==> src/rtl/rv32i_pkg.sv <==
// rv32i_pkg: shared types and default widths for the memory port arbiter
package rv32i_pkg;
  typedef enum logic [1:0] {IDLE, ACCESS, DONE} arb_state_t;
  typedef enum logic {OWN_IF, OWN_DM} arb_owner_t;
  localparam int AW_DEFAULT = 32;
  localparam int DW_DEFAULT = 32;
endpackage

==> src/rtl/mem_arb_timer.sv <==
// mem_arb_timer: saturating access timer with clear and enable, expires on the last allowed cycle
module mem_arb_timer #(
  parameter int TIMEOUT_CYCLES = 255
) (
  input  logic clk,
  input  logic reset,
  input  logic clr,
  input  logic en,
  output logic expire
);
  localparam int TW = TIMEOUT_CYCLES > 0 ? $clog2(TIMEOUT_CYCLES + 1) : 1;
  localparam logic [TW-1:0] TMAX = TW'(TIMEOUT_CYCLES);
  localparam logic [TW-1:0] TLAST = TW'(TIMEOUT_CYCLES > 0 ? TIMEOUT_CYCLES - 1 : 0);
  logic [TW-1:0] tcnt;
  always_ff @(posedge clk or negedge reset)
    if (!reset) tcnt <= '0;
    else if (clr) tcnt <= '0;
    else if (en && tcnt != TMAX) tcnt <= tcnt + 1'b1;
  assign expire = TIMEOUT_CYCLES != 0 && tcnt == TLAST;
endmodule

==> src/rtl/mem_port_arbiter.sv <==
// mem_port_arbiter: serialises fetch and data accesses onto one req/ack bus with data priority and timeout
module mem_port_arbiter import rv32i_pkg::*; #(
  parameter int AW = AW_DEFAULT,
  parameter int DW = DW_DEFAULT,
  parameter int TIMEOUT_CYCLES = 255,
  parameter int MAX_DATA_BURST = 4
) (
  input  logic          clk,
  input  logic          reset,
  input  logic          if_req,
  input  logic [AW-1:0] if_addr,
  output logic [DW-1:0] if_rdata,
  output logic          if_done,
  output logic          if_err,
  input  logic          dm_req,
  input  logic          dm_we,
  input  logic [DW/8-1:0] dm_be,
  input  logic [AW-1:0] dm_addr,
  input  logic [DW-1:0] dm_wdata,
  output logic [DW-1:0] dm_rdata,
  output logic          dm_done,
  output logic          dm_err,
  output logic          bus_req,
  output logic          bus_we,
  output logic [DW/8-1:0] bus_be,
  output logic [AW-1:0] bus_addr,
  output logic [DW-1:0] bus_wdata,
  input  logic [DW-1:0] bus_rdata,
  input  logic          bus_ack,
  output logic          busy
);
  localparam int SW = $clog2(MAX_DATA_BURST + 1);
  localparam logic [SW-1:0] SMAX = SW'(MAX_DATA_BURST);
  arb_state_t state_q, state_d;
  arb_owner_t owner;
  logic [SW-1:0] streak;
  logic err_q, expire, grant_if, start, finish;
  always_comb begin
    grant_if = if_req && (!dm_req || streak == SMAX);
    start = state_q == IDLE && (if_req || dm_req);
    finish = state_q == ACCESS && (bus_ack || expire);
    state_d = start ? ACCESS : finish ? DONE : state_q == DONE ? IDLE : state_q;
  end
  mem_arb_timer #(.TIMEOUT_CYCLES(TIMEOUT_CYCLES)) u_timer (
    .clk(clk), .reset(reset), .clr(state_q != ACCESS),
    .en(state_q == ACCESS && !bus_ack), .expire(expire)
  );
  always_ff @(posedge clk or negedge reset)
    if (!reset) state_q <= IDLE;
    else state_q <= state_d;
  always_ff @(posedge clk or negedge reset) begin
    if (!reset) begin
      owner <= OWN_IF;
      streak <= '0;
      err_q <= 1'b0;
      bus_we <= 1'b0;
      bus_be <= '0;
      bus_addr <= '0;
      bus_wdata <= '0;
      if_rdata <= '0;
      dm_rdata <= '0;
    end else begin
      if (start) begin
        owner <= grant_if ? OWN_IF : OWN_DM;
        streak <= (grant_if || !if_req) ? '0 : streak + SW'(streak != SMAX);
        bus_we <= grant_if ? 1'b0 : dm_we;
        bus_be <= grant_if ? '1 : dm_be;
        bus_addr <= grant_if ? if_addr : dm_addr;
        bus_wdata <= grant_if ? bus_wdata : dm_wdata;
      end
      // ack beats a same-cycle timeout; acked stores keep the previous load data
      if (finish) begin
        err_q <= !bus_ack;
        if (owner == OWN_IF) if_rdata <= bus_ack ? bus_rdata : '0;
        else if (!bus_we || !bus_ack) dm_rdata <= bus_ack ? bus_rdata : '0;
      end
    end
  end
  assign bus_req = state_q == ACCESS;
  assign busy = state_q != IDLE;
  assign if_done = state_q == DONE && owner == OWN_IF;
  assign dm_done = state_q == DONE && owner == OWN_DM;
  assign if_err = if_done && err_q;
  assign dm_err = dm_done && err_q;
endmodule

==> config.mk <==
export PLATFORM = asap7
export DESIGN_NAME = mem_port_arbiter
export DESIGN_NICKNAME = d
export VERILOG_FILES = /design/src/rtl/rv32i_pkg.sv /design/src/rtl/mem_arb_timer.sv /design/src/rtl/mem_port_arbiter.sv
export SDC_FILE = /design/constraint.sdc
export NUM_CORES = 1
export LEC_CHECK = 0
export BUFFER_PORTS_ARGS = -buffer_cell BUFx2_ASAP7_75t_R
export CAP_MARGIN = 20
export CORE_ASPECT_RATIO = 2
export CORE_MARGIN = 1.5
export CORE_UTILIZATION = 52
export CORNER = BC
export DETAILED_ROUTE_END_ITERATION = 12
export PLACE_DENSITY = 0.91
export SKIP_CTS_REPAIR_TIMING = 1
export SYNTH_ARGS = -nofsm -noshare
export SYNTH_HDL_FRONTEND = slang
export SYNTH_HIERARCHICAL = 1
export SYNTH_MINIMUM_KEEP_SIZE = 0
export SYNTH_SLANG_ARGS = --single-unit
==> constraint.sdc <==
# times in ps, capacitances in fF
create_clock -name clk -period 265 [get_ports clk]
set_input_delay 66.25 -clock clk [delete_from_list [all_inputs] [get_ports clk]]
set_output_delay 66.25 -clock clk [all_outputs]
set_load 5 [all_outputs]
==> impl_metrics.csv, run 1 <==
group,metric,value,unit
status,outcome,"completed",
global_routing,track_usage,10.77,%
floorplan,die_w,13.04,microns
clock_tree,clk_pin_slew,13,ps
route,avgRoutedWirePerCell,2.016,microns
global_routing,grt_pass1_wl,4.107,mm
power_and_ir_drop,comb_power_share,51.8,%
clock_tree,numCtsBuffers,17,
placement,dp.cells,1283,
layout,finalCoreUtilization,70.41,%
floorplan,start_util,53.29,%
synth,ys_top_cells_by_count,"INVx1, DFFASRHQNx1, AO21x1, OA21x2, AND3x1",
clock_tree,htreeDepth,4,
sta,tightest_slew,127.0,ps
power_and_ir_drop,p_leak,63.05,nW
floorplan,ioPinCount,277,
power_and_ir_drop,power.density,34730,nW/um^2
synth,ys.flop_type,"DFFASRHQNx1",
sta,finalHoldViolCount,0,
synth,ys_async_sr_fraction,100.0,%
global_routing,first_global_vias,7934,
power_and_ir_drop,p_sw_share,41.90,%
sta,fin_setup_tns,0,ps
route,drt-m2-wl,771,microns
power_and_ir_drop,vdd_drop_max,12.44,mV
synth,yosysSeqAreaShare,53.47,%
clock_tree,clock_path_buffers,2,
route,wl_m4,370,microns
floorplan,core_area,196.9,sq um
clock_tree,cts_tree,"built",
placement,globalplace.congestion,0.5472,
sta,max_freq,3923,MHz
sta,finalCriticalPeriod,254.9,ps
layout,final_layout_size_suffix_gt1_share,36.04,%
sta,worst_slack,10.11,ps
power_and_ir_drop,p_sw,2.017,mW
placement,portBuffers,276,
sta,slew_headroom,60.32,%
layout,diodes,0,
setup_path,critPathKind,"flip-flop to output pin",
power_and_ir_drop,power,4.815,mW
synth,ys_types,32,
clock_tree,cts_num_sinks,148,
route,dr.pass1.iters,4,
synth,yosys_warnings,33,
route,top_layer,"M5",
setup_path,crit_path_end_kind,"output pin",
synth,synth_top_cell_by_area,"DFFASRHQNx1",
sta,skew,4.093,ps
global_routing,grt_max_degree,65,
sta,rsz0062_at_grt,"false",
clock_tree,clock_latency,62,ps
placement,hpwlAfterDp,2.086,mm
synth,syn_area_per_cell,0.1408,sq um
route,wl_m3,1.300,mm
layout,ff_latch_area,56.10,sq um
route,ant_nets,0,
power_and_ir_drop,clkPwrFrac,15.5,%
floorplan,rows,73,
floorplan,die_y,23.09,microns
route,drt_iter0_drc,212,
layout,nNetsFinal,1295,
setup_path,cp_max_fo,6,
synth,netlist_instances,745,
sta,finalMaxSlewViolations,0,
sta,post-route-period-util,96.19,%
synth,synth.top_cell.area_share,53.47,%
placement,preCtsSetupSlack,23.65,ps
layout,fillers,930,
hold_path,min_path_type,"input port to asynchronous set/reset pin",
route,vias_per_cell,6.359,
power_and_ir_drop,seqPwrFrac,32.7,%
setup_path,required,199,ps
route,wirelength,2.649,mm
layout,multi_input_area,36.42,sq um
clock_tree,root_buffer,"BUFx4",
layout,syn_to_final_growth,32.12,%
synth,yosysMostFrequentCell,"INVx1",
route,drc_errors,0,
setup_path,cp.arrival,189,ps
global_routing,overflow,0,
route,vias,8356,
floorplan,die-area,301.2,sq um
layout,instances_no_fill,1314,
power_and_ir_drop,internal-power,2.798,mW
sta,setup_viol_count_final,0,
flow_run,maxCapViolCount,0,
synth,netlist_top_cells_area,"DFFASRHQNx1, AO21x1, INVx1",
synth,synth-seq-cells,148,
setup_path,worst_setup_path_start_kind,"flip-flop",
synth,synth_area,104.9,sq um
-- final timing paths --
| kind | cells after the start | endpoint | slack (ps) | startpoint |
|---|---|---|---|---|
| worst min-delay path | 1 | bus_wdata[15] | 9 | reset |
| worst max register to register | 8 | if_rdata[14] | 15 | u_timer/tcnt[6] |
| max in group asynchronous | 2 | bus_addr[19] | 171 | reset |
| worst min register to register | 2 | if_rdata[22] | 48 | if_rdata[22] |
| worst max-delay path | 4 | bus_req | 10 | state_q[0] |
| min in group clk | 2 | bus_wdata[21] | 17 | dm_wdata[21] |
-- state kept, by name (all words and copies together), names as in the netlist --
name	count
bus_be	4
bus_wdata	32
err_q	1
state_q	2
owner	1
u_timer/tcnt	8
dm_rdata	32
bus_we	1
streak	3
if_rdata	32
bus_addr	32
-- power by group through the flow --
| stage | logic (mW) | registers [mW] | clock network, mW |
|---|---|---|---|
| global route | 2.60 | 1.59 | 0.778 |
| floorplan | 1.87 | 1.57 | 0 |
| detailed placement | 2.49 | 1.60 | 0 |
| global placement | 2.47 | 1.59 | 0 |
| CTS | 2.50 | 1.58 | 0.751 |
| finish | 2.50 | 1.57 | 0.744 |
-- critical path, cell delays in order (launching register included) --
cell and delay (ps):
DFFASRHQNx1 56, INVx2 21, NAND2x2 15, INVx1 11, BUFx2 21
-- layer usage --
layer | GRT usage (%) | vias to the layer above
M7 | 0 | -
M6 | 0 | 0
M5 | 5.251 | 0
M4 | 5.516 | 157
M3 | 21.81 | 703
M2 | 20.55 | 4419
M1 | - | 3077
-- metrics by stage --
step / hold slack (ps) / cell area, sq um
after floorplan: 43.05 / 111.3
after global placement: 46.30 / 133.9
after detailed placement: 45.90 / 133.9
after CTS: 15.13 / 138.5
after global routing: 9.959 / 138.6
final: 9.106 / 138.6
-- cell families after synthesis --
logic type | count (synthesis) | synth area share (%)
AO/OA/AOI/OAI | 220 | 22.09
XOR/XNOR | 2 | 0.3196
buffers and inverters | 234 | 11.81
flip-flops | 148 | 53.47
other | 2 | 0.08337
AND/OR/NAND/NOR | 139 | 12.23
-- final cells by class --
class,count,share of cell area (%)
Sequential cell,148,40.47
Clock inverter,8,0.4627
Inverter,183,5.795
Tap cell,146,3.071
Multi-Input combinational cell,361,26.27
Clock buffer,22,2.808
Tie cell,148,4.669
Timing Repair Buffer,298,16.46
-- cells in the final DEF (no fill, tap or decap), types with 4 or more instances in the layout --
master	Yosys	routed
AND3x1	39	39
AND2x2	5	5
INVx3	0	6
BUFx2	34	279
NAND2x1	7	6
DFFASRHQNx1	148	148
OR3x1	7	7
BUFx3	7	15
AO21x1	101	101
INVx1	182	181
TIEHIx1	2	148
NOR2x1	34	34
OA21x2	41	41
OR4x1	4	4
OR2x2	4	4
OAI21x1	37	37
AND4x1	35	35
OA22x2	32	32
BUFx6f	4	7
BUFx10	0	16
Note: power is estimated with default switching activity, not from simulation.
==> run 2, diff against run 1 <==
--- a/config.mk
+++ b/config.mk
@@ -12,7 +12,7 @@
 export CORE_UTILIZATION = 52
 export CORNER = BC
 export DETAILED_ROUTE_END_ITERATION = 12
-export PLACE_DENSITY = 0.91
+export PLACE_DENSITY = 0.82
 export SKIP_CTS_REPAIR_TIMING = 1
 export SYNTH_ARGS = -nofsm -noshare
 export SYNTH_HDL_FRONTEND = slang
==> impl_metrics.csv, run 2 (synthesis results as in run 1) <==
group,metric,value,unit
status,outcome,"completed",
route,wirelength,2.680,mm
clock_tree,clk_pin_slew,11,ps
clock_tree,clock_latency,65,ps
route,ant_nets,0,
clock_tree,htreeDepth,4,
power_and_ir_drop,comb_power_share,51.1,%
floorplan,die_w,13.04,microns
setup_path,cp_max_fo,6,
sta,finalCriticalPeriod,254.5,ps
layout,nNetsFinal,1297,
sta,post-route-period-util,96.04,%
flow_run,maxCapViolCount,0,
placement,hpwlAfterDp,2.083,mm
layout,syn_to_final_growth,32.47,%
sta,fin_setup_tns,0,ps
sta,skew,6.305,ps
setup_path,cp.arrival,188,ps
placement,preCtsSetupSlack,20.67,ps
hold_path,min_path_type,"input port to asynchronous set/reset pin",
floorplan,start_util,53.29,%
layout,final_layout_size_suffix_gt1_share,36.15,%
power_and_ir_drop,p_sw,2.020,mW
power_and_ir_drop,seqPwrFrac,32.2,%
clock_tree,numCtsBuffers,17,
layout,diodes,0,
route,wl_m4,426,microns
route,wl_m3,1.269,mm
sta,finalMaxSlewViolations,0,
power_and_ir_drop,p_sw_share,41.32,%
sta,setup_viol_count_final,0,
floorplan,die-area,301.2,sq um
floorplan,rows,73,
clock_tree,cts_tree,"built",
floorplan,ioPinCount,277,
setup_path,path_cells,"INVx2 -> NAND2x2 -> INVx1 -> BUFx2",
sta,tightest_slew,127.5,ps
route,drc_errors,0,
power_and_ir_drop,internal-power,2.869,mW
setup_path,worst_setup_path_start_kind,"flip-flop",
sta,slew_headroom,60.16,%
layout,instances_no_fill,1316,
sta,holdWs,11.01,ps
sta,finalHoldViolCount,0,
route,drt-m2-wl,770,microns
placement,globalplace.congestion,0.5595,
route,avgRoutedWirePerCell,2.036,microns
global_routing,track_usage,10.85,%
global_routing,grt_max_degree,65,
floorplan,die_y,23.09,microns
route,vias_per_cell,6.255,
placement,dp.cells,1284,
setup_path,crit_slowest_cell,"DFFASRHQNx1",
global_routing,overflow,0,
setup_path,crit_path_end_kind,"output pin",
setup_path,cp_slowest_stage_delay,56,ps
layout,mostFrequentLayoutCell,"BUFx2",
clock_tree,clock_path_buffers,2,
placement,portBuffers,276,
clock_tree,cts_num_sinks,148,
power_and_ir_drop,clkPwrFrac,16.8,%
power_and_ir_drop,p_leak,63.40,nW
power_and_ir_drop,power,4.890,mW
route,drt_iter0_drc,146,
sta,max_freq,3929,MHz
setup_path,required,199,ps
global_routing,first_global_vias,7787,
layout,layout_common_cells,"BUFx2, INVx1, DFFASRHQNx1, TIEHIx1, AO21x1",
layout,ff_latch_area,56.10,sq um
floorplan,core_area,196.9,sq um
layout,multi_input_area,36.42,sq um
route,vias,8231,
sta,rsz0062_at_grt,"false",
power_and_ir_drop,power.density,35180,nW/um^2
setup_path,critPathKind,"flip-flop to output pin",
global_routing,grt_pass1_wl,4.110,mm
power_and_ir_drop,vdd_drop_max,12.29,mV
layout,fillers,1012,
clock_tree,root_buffer,"BUFx4",
sta,worst_slack,10.49,ps
route,dr.pass1.iters,4,
[run 2: changes by cell type in the layout (fill, tap and decap cells not counted), sizes merged]
cell / before / now
INV: 191 / 189
BUF: 320 / 324
[run 2: layout make-up]
class,count,share of cell area (%)
clock buffers,24,3.283
inverters,183,5.779
multi-input cells,361,26.20
repair buffers,300,16.29
flip-flops and latches,148,40.36
clock inverters,6,0.3671
tie cells,148,4.657
well taps,146,3.063
[run 2: final timing paths]
kind                                 end       startpoint  slack (ps)  cells after the start
max                              bus_req       state_q[0]          10                      4
min                        bus_wdata[21]            reset          11                      1
max reg2reg                 if_rdata[21]  u_timer/tcnt[6]          16                      8
min reg2reg                 dm_rdata[13]     dm_rdata[13]          48                      2
max in group asynchronous  bus_wdata[24]            reset         169                      2
min in group clk           bus_wdata[31]     dm_wdata[31]          15                      2
[run 2: layer usage]
| layer | part of all wire, % | GRT usage (%) |
|---|---|---|
| M2 | 29 | 19.87 |
| M3 | 47 | 21.26 |
| M4 | 16 | 7.019 |
| M5 | 8.0 | 5.673 |
| M6 | 0 | 0 |
| M7 | 0 | 0 |
[run 2: through the flow]
stage	cell area (sq um)	util, %
3_5_place_dp	133.7	67.89
6_report	139.0	70.60
4_1_cts	138.8	70.47
2_1_floorplan	111.3	-
3_3_place_gp	133.7	67.89
5_1_grt	139.0	70.60
[run 2: power groups by stage]
stage,logic [mW],registers [mW],clock network [mW]
detailed placement,2.49,1.60,0
CTS,2.50,1.58,0.827
global route,2.60,1.59,0.851
global placement,2.47,1.59,0
floorplan,1.87,1.57,0
finish,2.50,1.57,0.820
[run 2: critical path: cells and delay by family, from the launching register on]
family	cells	cell delay, ps
DFF	1	56
buffers and inverters	3	54
and+or+nand+nor	1	15
